==> src/rtl/instr_fetch_seq.sv <==
// instr_fetch_seq
//   Instruction fetch sequencer for the single-cycle LEGv8 core. Owns the
//   program counter, drives the single-port instruction ROM (1-cycle read
//   latency) and hands instructions to decode over a valid/ready handshake
//   through a 2-entry buffer. Handles branch redirects, decode back-pressure,
//   HLT-terminated programs and out-of-range fetch faults.
//
// Ports
//   clock_i        system clock, rising edge
//   reset_i        asynchronous active-high reset
//   start_i        one-cycle pulse, leaves IDLE and starts fetching at start_pc_i
//   start_pc_i     initial word address, sampled when start_i is accepted
//   rom_en_o       ROM read strobe
//   rom_addr_o     ROM word address (0 when no read is issued)
//   rom_data_i     ROM read data, valid the cycle after rom_en_o
//   br_valid_i     redirect request from execute
//   br_target_i    redirect word address
//   out_valid_o    instruction available to decode
//   out_ready_i    decode accepts the instruction
//   out_instr_o    instruction word (0 while out_valid_o is low)
//   out_pc_o       word address of out_instr_o (0 while out_valid_o is low)
//   halted_o       HLT delivered, fetch stopped
//   fault_o        out-of-range fetch attempted, fetch stopped
//
// state   | meaning
// --------+------------------------------------------------------------
// S_IDLE  | waiting for start_i, br_valid_i ignored
// S_RUN   | issuing reads, buffering returns, delivering to decode
// S_HALT  | HLT popped by decode; only reset leaves
// S_FAULT | pc left the ROM and the buffer drained; only reset leaves

module instr_fetch_seq #(
  parameter int unsigned ROM_DEPTH = 32,
  parameter int unsigned PC_W      = 64,
  parameter logic [31:0] HALT_WORD = 32'hD4400000
) (
  input  logic            clock_i,
  input  logic            reset_i,
  input  logic            start_i,
  input  logic [PC_W-1:0] start_pc_i,
  output logic            rom_en_o,
  output logic [PC_W-1:0] rom_addr_o,
  input  logic [31:0]     rom_data_i,
  input  logic            br_valid_i,
  input  logic [PC_W-1:0] br_target_i,
  output logic            out_valid_o,
  input  logic            out_ready_i,
  output logic [31:0]     out_instr_o,
  output logic [PC_W-1:0] out_pc_o,
  output logic            halted_o,
  output logic            fault_o
);

  typedef enum logic [1:0] {
    S_IDLE  = 2'd0,
    S_RUN   = 2'd1,
    S_HALT  = 2'd2,
    S_FAULT = 2'd3
  } state_e;

  localparam logic [PC_W-1:0] DEPTH_PC = PC_W'(ROM_DEPTH);

  state_e          state_q, state_d;
  logic [PC_W-1:0] pc_q, pc_d;
  logic            inflight_q, inflight_d;
  logic [PC_W-1:0] inflight_pc_q, inflight_pc_d;
  logic            halt_seen_q, halt_seen_d;
  logic [1:0]      count_q, count_d;
  logic [31:0]     instr0_q, instr0_d, instr1_q, instr1_d;
  logic [PC_W-1:0] pc0_q, pc0_d, pc1_q, pc1_d;

  logic       run;
  logic       pop;
  logic       push;
  logic       in_range;
  logic       issue;
  logic [1:0] occ;

  // Occupancy seen by the issue rule already excludes an entry leaving this
  // cycle; without that the pipe would only sustain one word every other cycle.
  always_comb begin
    run      = (state_q == S_RUN);
    pop      = run && (count_q != 2'd0) && out_ready_i && !br_valid_i;
    push     = run && inflight_q && !br_valid_i && !halt_seen_q;
    in_range = (pc_q < DEPTH_PC);
    occ      = count_q - {1'b0, pop};
    issue    = run && !br_valid_i && !halt_seen_q && in_range &&
               ((occ + {1'b0, inflight_q}) < 2'd2);
  end

  always_comb begin
    state_d       = state_q;
    pc_d          = pc_q;
    inflight_d    = 1'b0;
    inflight_pc_d = inflight_pc_q;
    halt_seen_d   = halt_seen_q;
    count_d       = count_q;
    instr0_d      = instr0_q;
    pc0_d         = pc0_q;
    instr1_d      = instr1_q;
    pc1_d         = pc1_q;

    unique case (state_q)
      S_IDLE: begin
        if (start_i) begin
          state_d     = S_RUN;
          pc_d        = start_pc_i;
          halt_seen_d = 1'b0;
          count_d     = 2'd0;
        end
      end

      S_RUN: begin
        if (br_valid_i) begin
          // Flush buffer and squash the in-flight return. An HLT in the
          // flushed buffer was on the wrong path, so fetch resumes.
          pc_d        = br_target_i;
          count_d     = 2'd0;
          halt_seen_d = 1'b0;
        end else begin
          if (pop) begin
            instr0_d = instr1_q;
            pc0_d    = pc1_q;
          end
          if (push) begin
            if (occ == 2'd0) begin
              instr0_d = rom_data_i;
              pc0_d    = inflight_pc_q;
            end else begin
              instr1_d = rom_data_i;
              pc1_d    = inflight_pc_q;
            end
            if (rom_data_i == HALT_WORD) begin
              halt_seen_d = 1'b1;
            end
          end
          count_d = occ + {1'b0, push};

          if (issue) begin
            pc_d          = pc_q + PC_W'(1);
            inflight_d    = 1'b1;
            inflight_pc_d = pc_q;
          end

          // Nothing is pushed after an HLT, so an HLT at the head is the last word.
          if (pop && (instr0_q == HALT_WORD)) begin
            state_d = S_HALT;
          end else if (!halt_seen_q && !in_range && (count_q == 2'd0) && !inflight_q) begin
            state_d = S_FAULT;
          end
        end
      end

      default: begin
      end
    endcase
  end

  always_ff @(posedge clock_i or posedge reset_i) begin
    if (reset_i) begin
      state_q       <= S_IDLE;
      pc_q          <= '0;
      inflight_q    <= 1'b0;
      inflight_pc_q <= '0;
      halt_seen_q   <= 1'b0;
      count_q       <= 2'd0;
      instr0_q      <= '0;
      pc0_q         <= '0;
      instr1_q      <= '0;
      pc1_q         <= '0;
    end else begin
      state_q       <= state_d;
      pc_q          <= pc_d;
      inflight_q    <= inflight_d;
      inflight_pc_q <= inflight_pc_d;
      halt_seen_q   <= halt_seen_d;
      count_q       <= count_d;
      instr0_q      <= instr0_d;
      pc0_q         <= pc0_d;
      instr1_q      <= instr1_d;
      pc1_q         <= pc1_d;
    end
  end

  assign rom_en_o    = issue;
  assign rom_addr_o  = issue ? pc_q : '0;
  assign out_valid_o = (count_q != 2'd0);
  assign out_instr_o = out_valid_o ? instr0_q : '0;
  assign out_pc_o    = out_valid_o ? pc0_q : '0;
  assign halted_o    = (state_q == S_HALT);
  assign fault_o     = (state_q == S_FAULT);

endmodule
==> config.mk <==
export PLATFORM = ihp-sg13g2
export DESIGN_NAME = instr_fetch_seq
export DESIGN_NICKNAME = d
export VERILOG_FILES = /design/src/rtl/instr_fetch_seq.sv
export SDC_FILE = /design/constraint.sdc
export NUM_CORES = 1
export LEC_CHECK = 0
export ABC_AREA = 1
export ABC_CLOCK_PERIOD_IN_PS = 6800
export BUFFER_PORTS_ARGS = -buffer_cell sg13g2_buf_2
export CORE_UTILIZATION = 50
export DETAILED_ROUTE_END_ITERATION = 16
export GPL_TIMING_DRIVEN = 0
export PLACE_DENSITY = 0.78
export REMOVE_ABC_BUFFERS = 1
export SYNTH_ARGS = -nofsm -noshare
export SYNTH_HDL_FRONTEND = slang
export SYNTH_SLANG_ARGS = --single-unit
==> constraint.sdc <==
create_clock -name clock_i -period 6.8 [get_ports clock_i]
set_input_delay 0.68 -clock clock_i [delete_from_list [all_inputs] [get_ports clock_i]]
set_output_delay 0.68 -clock clock_i [all_outputs]
set_load 0.02 [all_outputs]
==> metrics.yaml, run 1 <==
worst_hold_path:
  hold_class: "flop to flop"
  hold_start: "pc0_q[57]$_DFFE_PP0P_"
  hold_depth: 2
clock_network:
  post-cts-setup-buffers: 0
  clock-sinks: 326
  cts_root_buffer: "buf_8"
  htreeDepth: 3
  cts_tree: "done"
  cts_resized: 0
  clockBufferDepth: 3
  clkTransAtPathRegs_ps: 30
  numCtsBuffers: 50
  holdBufCountCts: 0
  insertion_delay_ps: 320
route:
  viasPerCell: 6.01
  drtIter0Drc: 656
  first_pass_iters: 5
  routedWlPerCell_um: 28.1
  antenna_left: 0
  vias: 13300
  drcViolationCount: 0
  wl_um: 61900
synth:
  yosys.cell_types.count: 28
  post-synth-top-count-cell: "dfrbpq_1"
  synthCells: 1761
  ys_warn_count: 1
  synthFlopType: "dfrbpq_1"
  ys_seq_area_share_pct: 57.6
  synth_top_area_cell: "dfrbpq_1"
  synth.area.top_cells: "dfrbpq_1 58%, nor2_1 7.3%, o21ai_1 6.8%"
  synth_seq_cells: 326
  yosysTopAreaCellShare_pct: 57.6
  synth_common_cells: "326 x dfrbpq_1, 279 x nor2_1, 259 x nand2_1, 209 x o21ai_1, 153 x a21oi_1"
  synth_area_per_cell_um2: 15.8
  syn_area_mm2: 0.0278
timing:
  fin_worst_skew_ps: 15.2
  tns_ps: 0
  period_needed_ps: 3170
  drv_fanout: 0
  tightest_slew_ps: 317
  finalCritPeriodShare_pct: 46.6
  setup_viol: 0
  slew_headroom_pct: 87.4
  setup_ws_ps: 3630
  max_freq_ghz: 0.315
  slew_violations: 0
  hold_viol: 0
  grt_setup_unrepaired: "false"
worst_setup_path:
  cp_num_buf_inv: 5
  r2r_cells: 19
  critPathMaxFanout: 8
  max_stage_delay_ps: 250
  cp.depth: 15
  critical_path.cell_chain: "buf_2, nor3_2, buf_1, buf_1, nand2_2, nand2_1, nand2_2, nand2_2, nor2_1, nor2_1, nand2_1, nor2_1, inv_1, nor2_1, buf_2"
  cp-startpoint: "br_valid_i"
  worstPathArrival_ps: 2490
  crit_path_top_delay_cell: "buf_1"
  critical_path.top_delay_family: "simple AND/OR/NAND/NOR gates"
  required_ps: 6120
  critPathKind: "input pin to output pin"
  critPathLaunchType: "input pin"
  reg2reg_from: "state_q[0]$_DFFE_PP0P_"
  worst_setup_path_end_kind: "output pin"
  cp_common_cell: "nor2_1"
power:
  combPwrFrac_pct: 4.6
  p_sw_w: 0.000720
  power.total_w: 0.00457
  switching_share_pct: 15.8
  power_frac_clock_pct: 36.9
  p_seq_share_pct: 58.5
  p_leak_nw: 1530
  intPower_w: 0.00385
  power_density_mw_per_mm2: 138
  vdd_drop_max_uv: 2800
global_routing:
  gr-total-overflow: 0
  antenna_found_initial: 0
  grt_use_total_pct: 10.8
  grt_pass1_wl_um: 95000
  grt_max_degree: 9
  first_global_vias: 13800
floorplan:
  rows: 61
  tapCellCount: 0
  ios: 329
  dieArea_mm2: 0.0732
  start_util_pct: 51.2
  die_x_um: 271
  core_area_mm2: 0.0542
  die_y_um: 271
place:
  dp.final_hpwl_um: 47700
  place_area_mm2: 0.0307
  place.gp.congestion: 0.608
  dpl_worst_slack_ps: 3330
  io_buffers: 269
job:
  timing.max_cap.violations: 0
final_layout:
  nNetsFinal: 2364
  area_growth_syn_to_layout_pct: 19.3
  design_area_mm2: 0.0331
  drive_above_1_share_pct: 15.5
  diodes: 0
run_status:
  status: "finished, final reports clean"
-- layer usage --
metal	vias up	wire length, um	GRT usage [%]
Metal4	5	2140	0.287
Metal3	320	27800	17.5
Metal2	6181	31900	26.5
Metal5	-	46	0.0189
Metal1	6752	-	-
-- metrics by stage --
step	utilization, %	hold WS [ps]	instances
3_3_place_gp	53.6	276	1917
4_1_cts	61.1	287	2205
2_1_floorplan	-	266	1648
6_report	61.1	285	2205
5_1_grt	61.1	299	2205
3_5_place_dp	56.6	278	2147
-- cells in the final DEF (no fill, tap or decap) --
cell type | netlist | routed
nand3b_1 | 2 | 2
o21ai_1 | 209 | 209
dfrbpq_1 | 326 | 326
nand2b_1 | 2 | 2
nor2_1 | 279 | 279
buf_8 | 11 | 9
inv_4 | 1 | 1
mux2_1 | 5 | 5
a22oi_1 | 66 | 66
buf_2 | 35 | 269
nand2_2 | 4 | 4
buf_16 | 0 | 48
nand4_1 | 12 | 12
nor4_1 | 10 | 10
nand3_1 | 17 | 17
tielo | 1 | 59
a21o_1 | 1 | 1
nor2b_1 | 84 | 84
inv_1 | 142 | 142
a21oi_2 | 1 | 1
and2_1 | 3 | 3
buf_1 | 114 | 230
inv_2 | 4 | 5
nor3_1 | 4 | 4
a21oi_1 | 153 | 153
nor3_2 | 2 | 2
nand2_1 | 259 | 259
nor2_2 | 3 | 3
-- worst reg2reg max path, delay by kind of cell (launching register included) --
family	cells	stage delay, ps
AOI/OAI and AO/OA	1	100
and+or+nand+nor	5	460
DFF	1	230
buffers and inverters	13	2090
-- power by group through the flow --
stage	registers, W	clock network (W)	logic, W
finish	0.00267	0.00169	0.000210
global placement	0.00276	0	0.000194
global route	0.00267	0.00176	0.000232
floorplan	0.00273	0	0.000118
detailed placement	0.00269	0	0.000208
CTS	0.00267	0.00169	0.000209
-- state kept, by name, summed over array words and instances, names as in the netlist, 2 cells and up --
signal and cells:
inflight_pc_q 64, pc0_q 64, pc1_q 64, pc_q 64
instr0_q 32, instr1_q 32, count_q 2, state_q 2
-- logic make-up after synthesis --
group	synth area share, %
AND/OR/NAND/NOR	19.0
AO/OA/AOI/OAI	14.5
flip-flops	57.6
buffers and inverters	8.57
multiplexers	0.327
other	0.0262
-- final cells by class --
class	instances	area, um2
Tie cell	59	428
Fill cell	2776	21100
Clock inverter	1	7.26
Clock buffer	57	2390
Sequential cell	326	16000
Multi-Input combinational cell	1116	9400
Inverter	147	813
Timing Repair Buffer	499	4110
-- final timing paths --
kind | slack (ps) | endpoint
max | 3630 | rom_addr_o[1]
min | 280 | pc0_q[57]$_DFFE_PP0P_
max reg2reg | 3810 | pc0_q[9]$_DFFE_PP0P_
min reg2reg | 280 | pc0_q[57]$_DFFE_PP0P_
max in group asynchronous | 5100 | pc_q[31]$_DFFE_PP0P_
min in group asynchronous | 880 | pc_q[55]$_DFFE_PP0P_
Note: power is estimated with default switching activity, not from simulation.
==> run 2, diff against run 1 <==
--- a/config.mk
+++ b/config.mk
@@ -6,7 +6,7 @@
 export NUM_CORES = 1
 export LEC_CHECK = 0
 export ABC_AREA = 1
-export ABC_CLOCK_PERIOD_IN_PS = 6800
+export ABC_CLOCK_PERIOD_IN_PS = 2900
 export BUFFER_PORTS_ARGS = -buffer_cell sg13g2_buf_2
 export CORE_UTILIZATION = 50
 export DETAILED_ROUTE_END_ITERATION = 16
==> constraint.sdc (replaced) <==
create_clock -name clock_i -period 2.9 [get_ports clock_i]
set_input_delay 0.29 -clock clock_i [delete_from_list [all_inputs] [get_ports clock_i]]
set_output_delay 0.29 -clock clock_i [all_outputs]
set_load 0.02 [all_outputs]
==> run 2 against run 1 <==
Against the previous run:
- worst hold slack worse by 120 ps
- routed wire length about the same
- combinational power rose by 130%
- first-iteration DRC count up 9.8%
- count of clock-buffer cells in the layout stayed put
- via count decreased by 0.15%
- clock power rose by 130%
==> metrics.yaml, run 2 (synthesized netlist as in run 1, its figures left out) <==
run_status:
  status: "finished, final reports clean"
clock_network:
  clkTransAtPathRegs_ps: 30  # about the same
  cts_root_buffer: "buf_8"
  htreeDepth: 3  # unchanged
  holdBufCountCts: 0  # unchanged
  cts_tree: "done"
  clock-sinks: 326  # unchanged
  clockBufferDepth: 3  # unchanged
  numCtsBuffers: 50  # unchanged
  insertion_delay_ps: 320  # about the same
route:
  routedWlPerCell_um: 28.0  # -0.11%
  wl_metal3_um: 27700  # -0.15%
  drtIter0Drc: 720  # +9.8%
  antenna_left: 0  # unchanged
  wl_um: 61800  # about the same
  viasPerCell: 6.00  # -0.20%
  drcViolationCount: 0  # unchanged
  vias: 13200  # -0.15%
  metal4WireLength_um: 2110  # -1.5%
  first_pass_iters: 5  # unchanged
  metal2_length_um: 32000  # +0.15%
worst_setup_path:
  cp_num_buf_inv: 12  # +7
  r2r_cells: 18  # -1
  worstPathArrival_ps: 2810  # +320 ps
  timing.rr.end: "pc0_q[9]$_DFFE_PP0P_"
  critPathMaxFanout: 8  # unchanged
  crit_path_top_delay_cell: "dfrbpq_1"
  max_stage_delay_ps: 220  # -30 ps
  r2r_setup_slack_ps: 290  # -3520 ps
  reg2reg_from: "state_q[0]$_DFFE_PP0P_"
  critical_path.top_delay_family: "buffers and inverters"
  critPathKind: "flop to flop"
  cp_common_cell: "buf_1"
  worst_setup_path_end_kind: "flop"
  critical_path.cell_chain: "inv_2, nor3_2, buf_1, buf_2, inv_2, nor2_2, inv_1, nor2_2, inv_1, nor2_2, buf_2, inv_4, buf_1, buf_1, buf_1, buf_1, nor2_1, o21ai_1"
  critPathLaunchType: "flop"
  required_ps: 3090  # -3030 ps
  cp.depth: 18  # +3
timing:
  grt_setup_unrepaired: "false"
  slew_headroom_pct: 87.2  # -0.18 points
  max_freq_ghz: 0.383
  tns_ps: 0  # unchanged
  drv_fanout: 0  # unchanged
  period_needed_ps: 2610
  fin_worst_skew_ps: 15.0  # -0.198 ps
  finalCritPeriodShare_pct: 90.1
  tightest_slew_ps: 322  # +4.51 ps
  slew_violations: 0  # unchanged
  hold_viol: 0  # unchanged
  setup_viol: 0  # unchanged
  timing.hold.ws_ps: 160  # -124 ps
power:
  vdd_drop_max_uv: 6560  # +130%
  power_density_mw_per_mm2: 323  # +130%
  p_leak_nw: 1530  # about the same
job:
  timing.max_cap.violations: 0  # unchanged
final_layout:
  final_cell_mix: "326 x dfrbpq_1, 279 x nor2_1, 271 x buf_2"
  final_common_cell: "dfrbpq_1"
  instances_no_fill: 2206  # +0.045%
  multi_input_area_mm2: 0.00940  # unchanged
  diodes: 0  # unchanged
  regArea_mm2: 0.0160  # unchanged
  n_fill_cell: 2776  # unchanged
  utilization_pct: 61.1  # about the same
  nNetsFinal: 2365  # +0.042%
  drive_above_1_share_pct: 15.6  # +0.084 points
  area_growth_syn_to_layout_pct: 19.4  # about the same
global_routing:
  grt_use_total_pct: 10.8  # unchanged
  grt_max_degree: 9  # unchanged
  grt_pass1_wl_um: 95000  # unchanged
  first_global_vias: 13800  # unchanged
  gr-total-overflow: 0  # unchanged
  antenna_found_initial: 0  # unchanged
floorplan:
  start_util_pct: 51.2  # unchanged
  die_x_um: 271  # unchanged
  tapCellCount: 0  # unchanged
  rows: 61  # unchanged
  dieArea_mm2: 0.0732  # unchanged
  ios: 329  # unchanged
  core_area_mm2: 0.0542  # unchanged
  die_y_um: 271  # unchanged
worst_hold_path:
  hold_start: "rom_data_i[0]"
  hold_depth: 3  # +1
  worstHoldEndpoint: "instr1_q[0]$_DFFE_PP0P_"
  hold_class: "input pin to flop"
place:
  io_buffers: 269  # unchanged
  place.gp.congestion: 0.608  # unchanged
  dpl.cell_count: 2147  # unchanged
  dp.final_hpwl_um: 47700  # unchanged
[run 2: what timing repair did]
action | in CTS | in global routing
pin swaps | 0 | 1
gates cloned | 0 | 0
setup buffers | 0 | 2
endpoints found under the setup margin | 21 | 27
resized for setup | 2 | 0
[run 2: worst max path at each step]
stage                                      start                    end  slack, ps
final                     state_q[0]$_DFFE_PP0P_   pc0_q[9]$_DFFE_PP0P_        290
after global routing      state_q[0]$_DFFE_PP0P_   pc0_q[9]$_DFFE_PP0P_         70
after floorplan           count_q[0]$_DFFE_PP0P_  pc0_q[22]$_DFFE_PP0P_      -3590
after detailed placement              br_valid_i   pc0_q[9]$_DFFE_PP0P_       -180
after CTS                 state_q[0]$_DFFE_PP0P_  pc0_q[22]$_DFFE_PP0P_         60
after global placement    count_q[0]$_DFFE_PP0P_  pc0_q[22]$_DFFE_PP0P_      -9420
[run 2: worst min-delay path: stages]
cell and delay, ps:
buf_2 70, inv_1 30, o21ai_1 50
[run 2: final cells by class]
| type | count | share of cell area, % |
|---|---|---|
| clock buffer | 57 | 7.21 |
| timing repair buffer | 500 | 12.4 |
| tie | 59 | 1.29 |
| inverter | 147 | 2.45 |
| clock inverter | 1 | 0.0219 |
| multi-input combinational | 1116 | 28.4 |
| sequential | 326 | 48.2 |
[run 2: power by group]
group	switching (W)	internal [W]	total (W)
clock network	0.00134	0.00262	0.00396
registers	0.0000587	0.00620	0.00626
logic	0.000297	0.000196	0.000493
total	0.00169	0.00902	0.0107
[run 2: metal layers]
metal   vias to the layer above  global-route usage, %  share of wire (%)
Metal1                     6753                      -                  -
Metal2                     6172                   26.5                 52
Metal3                      311                   17.5                 45
Metal4                        2                  0.287                3.4
Metal5                        -                 0.0189              0.050
[run 2: stage by stage]
step                      worst slack [ps]  total power [W]  instance area, um2
after global routing                  74.7           0.0109               33100
final                                  286           0.0107               33100
after global placement               -9420          0.00691               29000
after floorplan                      -3590          0.00668               26600
after CTS                             64.9           0.0107               33100
after detailed placement              -179          0.00679               30700
==> run 3, diff against run 2 <==
--- a/config.mk
+++ b/config.mk
@@ -8,6 +8,7 @@
 export ABC_AREA = 1
 export ABC_CLOCK_PERIOD_IN_PS = 2900
 export BUFFER_PORTS_ARGS = -buffer_cell sg13g2_buf_2
+export CORE_ASPECT_RATIO = 0.9
 export CORE_UTILIZATION = 50
 export DETAILED_ROUTE_END_ITERATION = 16
 export GPL_TIMING_DRIVEN = 0
==> run 3 against run 2 <==
Against the previous run:
- flip-flop and latch count unchanged
- largest cell class unchanged
- routed wire length grew 1.1%
- sequential share of layout area about the same
- clock power is essentially flat
- first-iteration DRC count fell by 14%
- critical path depth rose by 2
- worst hold slack better by 5.5 ps
- power hardly changed
- largest power group unchanged
- utilization shrank 0.051 points
==> metrics.yaml, run 3 (synthesized netlist as in run 1, its figures left out) <==
run_status:
  status: "finished, final reports clean"
worst_hold_path:
  hold_class: "input pin to flop"
  hold_depth: 3  # unchanged
  worstHoldEndpoint: "instr1_q[24]$_DFFE_PP0P_"
  hold_start: "rom_data_i[24]"
route:
  metal2_length_um: 33400  # +4.5%
  first_pass_iters: 5  # unchanged
  routedWlPerCell_um: 28.4  # +1.2%
  metal4WireLength_um: 1440  # -32%
  drtIter0Drc: 622  # -14%
  vias: 13100  # -0.84%
  wl_um: 62500  # +1.1%
  antenna_left: 0  # unchanged
  viasPerCell: 5.96  # -0.75%
  wl_metal3_um: 27600  # -0.26%
  drcViolationCount: 0  # unchanged
floorplan:
  ios: 329  # unchanged
  rows: 58  # -4.9%
  die_x_um: 283  # +4.7%
  core_area_mm2: 0.0543  # +0.13%
  tapCellCount: 0  # unchanged
  start_util_pct: 51.1  # -0.065 points
  die_y_um: 259  # -4.5%
  dieArea_mm2: 0.0732  # about the same
worst_setup_path:
  critPathLaunchType: "flop"
  r2r_cells: 20  # +2
  reg2reg_from: "state_q[0]$_DFFE_PP0P_"
  critPathMaxFanout: 8  # unchanged
  critPathKind: "flop to flop"
  worst_setup_path_end_kind: "flop"
  worstPathArrival_ps: 2820  # about the same
  timing.rr.end: "instr0_q[9]$_DFFE_PP0P_"
  required_ps: 3100  # about the same
  r2r_setup_slack_ps: 270  # about the same
final_layout:
  nNetsFinal: 2363  # -0.085%
  instances_no_fill: 2204  # -0.091%
  area_growth_syn_to_layout_pct: 19.4  # about the same
  final_common_cell: "dfrbpq_1"
  final_cell_mix: "326 x dfrbpq_1, 281 x buf_2, 278 x nor2_1"
  utilization_pct: 61.0  # about the same
  multi_input_area_mm2: 0.00940  # about the same
  n_fill_cell: 2837  # +2.2%
  diodes: 0  # unchanged
  regArea_mm2: 0.0160  # unchanged
  drive_above_1_share_pct: 16.2  # +0.56 points
global_routing:
  grt_use_total_pct: 11.0  # +0.15 points
  grt_pass1_wl_um: 95800  # +0.88%
  grt_max_degree: 9  # unchanged
  gr-total-overflow: 0  # unchanged
  antenna_found_initial: 0  # unchanged
  first_global_vias: 13500  # -2.0%
place:
  io_buffers: 269  # unchanged
  dpl.cell_count: 2147  # unchanged
  place.gp.congestion: 0.600  # -1.3%
  dpl_worst_slack_ps: -735  # -556 ps
  dp.final_hpwl_um: 48800  # +2.4%
timing:
  setup_viol: 0  # unchanged
  slew_headroom_pct: 87.1  # -0.11 points
  timing.hold.ws_ps: 166  # +5.53 ps
  slew_violations: 0  # unchanged
  fin_worst_skew_ps: 8.99  # -5.97 ps
  period_needed_ps: 2630  # +11.6 ps
  setup_ws_ps: 274  # -11.6 ps
  tightest_slew_ps: 324  # +2.65 ps
  drv_fanout: 0  # unchanged
  max_freq_ghz: 0.381  # -0.44%
  hold_viol: 0  # unchanged
  finalCritPeriodShare_pct: 90.5  # +0.40 points
  grt_setup_unrepaired: "false"
power:
  vdd_drop_max_uv: 6550  # -0.14%
  power_density_mw_per_mm2: 323  # about the same
  power.total_w: 0.0107  # about the same
  p_leak_nw: 1520  # -0.64%
clock_network:
  insertion_delay_ps: 320  # about the same
  cts_root_buffer: "buf_8"
  clockBufferDepth: 3  # unchanged
  clock-sinks: 326  # unchanged
  cts_tree: "done"
  clkTransAtPathRegs_ps: 30  # about the same
  htreeDepth: 3  # unchanged
  numCtsBuffers: 50  # unchanged
  holdBufCountCts: 0  # unchanged
job:
  timing.max_cap.violations: 0  # unchanged
[run 3: cell types whose count changed in the layout (fill, tap and decap cells not counted), sizes merged]
cell	previous run	this run
buf	557	555
[run 3: cell type report]
cell class | instances | area share, %
clock buffer | 57 | 7.21
clock inverter | 1 | 0.0219
timing repair buffer | 498 | 12.5
inverter | 147 | 2.45
tie | 59 | 1.29
sequential | 326 | 48.2
multi-input combinational | 1116 | 28.4
[run 3: worst max path at each step]
stage | endpoint | from | cells past startpoint
finish | instr0_q[9]$_DFFE_PP0P_ | state_q[0]$_DFFE_PP0P_ | 20
global route | instr0_q[9]$_DFFE_PP0P_ | state_q[0]$_DFFE_PP0P_ | 17
CTS | instr0_q[9]$_DFFE_PP0P_ | state_q[0]$_DFFE_PP0P_ | 20
detailed placement | instr0_q[9]$_DFFE_PP0P_ | br_valid_i | 22
global placement | pc0_q[22]$_DFFE_PP0P_ | count_q[0]$_DFFE_PP0P_ | 4
floorplan | pc0_q[22]$_DFFE_PP0P_ | count_q[0]$_DFFE_PP0P_ | 4
[run 3: worst max-delay path: stages (launching register included)]
cell      delay (ps)
dfrbpq_1         220
inv_2             70
nor3_2           100
buf_2            170
buf_2            170
inv_2             70
nor2_2            70
inv_1             70
nor2_2           120
inv_1             80
nor2_2           100
buf_2            160
buf_4            160
inv_4             30
buf_1            140
buf_1            160
buf_2            160
buf_2            140
buf_2            150
nor2_1            70
o21ai_1           80
[run 3: power breakdown]
| part | total (W) | internal [W] | switching, W |
|---|---|---|---|
| sequential | 0.00626 | 0.00620 | 0.0000584 |
| clock | 0.00396 | 0.00262 | 0.00134 |
| combinational | 0.000495 | 0.000196 | 0.000299 |
[run 3: per-layer routing]
| layer | global-route usage [%] | share of wire [%] | vias up |
|---|---|---|---|
| Metal4 | 0.0478 | 2.3 | 0 |
| Metal2 | 27.6 | 53 | 6128 |
| Metal5 | 0 | 0 | - |
| Metal3 | 17.4 | 44 | 257 |
| Metal1 | - | - | 6742 |
[run 3: repair_timing]
item,in CTS,in global routing
setup endpoints to repair,95,19
setup buffers,1,0
pin swaps,1,0
gates resized for setup,7,8
[run 3: per-stage QoR]
| stage | setup TNS, ps | area (um2) |
|---|---|---|
| floorplan | -1458780 | 26600 |
| global placement | -3146200 | 29000 |
| detailed placement | -43790 | 30700 |
| CTS | 0 | 33100 |
| global route | 0 | 33100 |
| finish | 0 | 33100 |
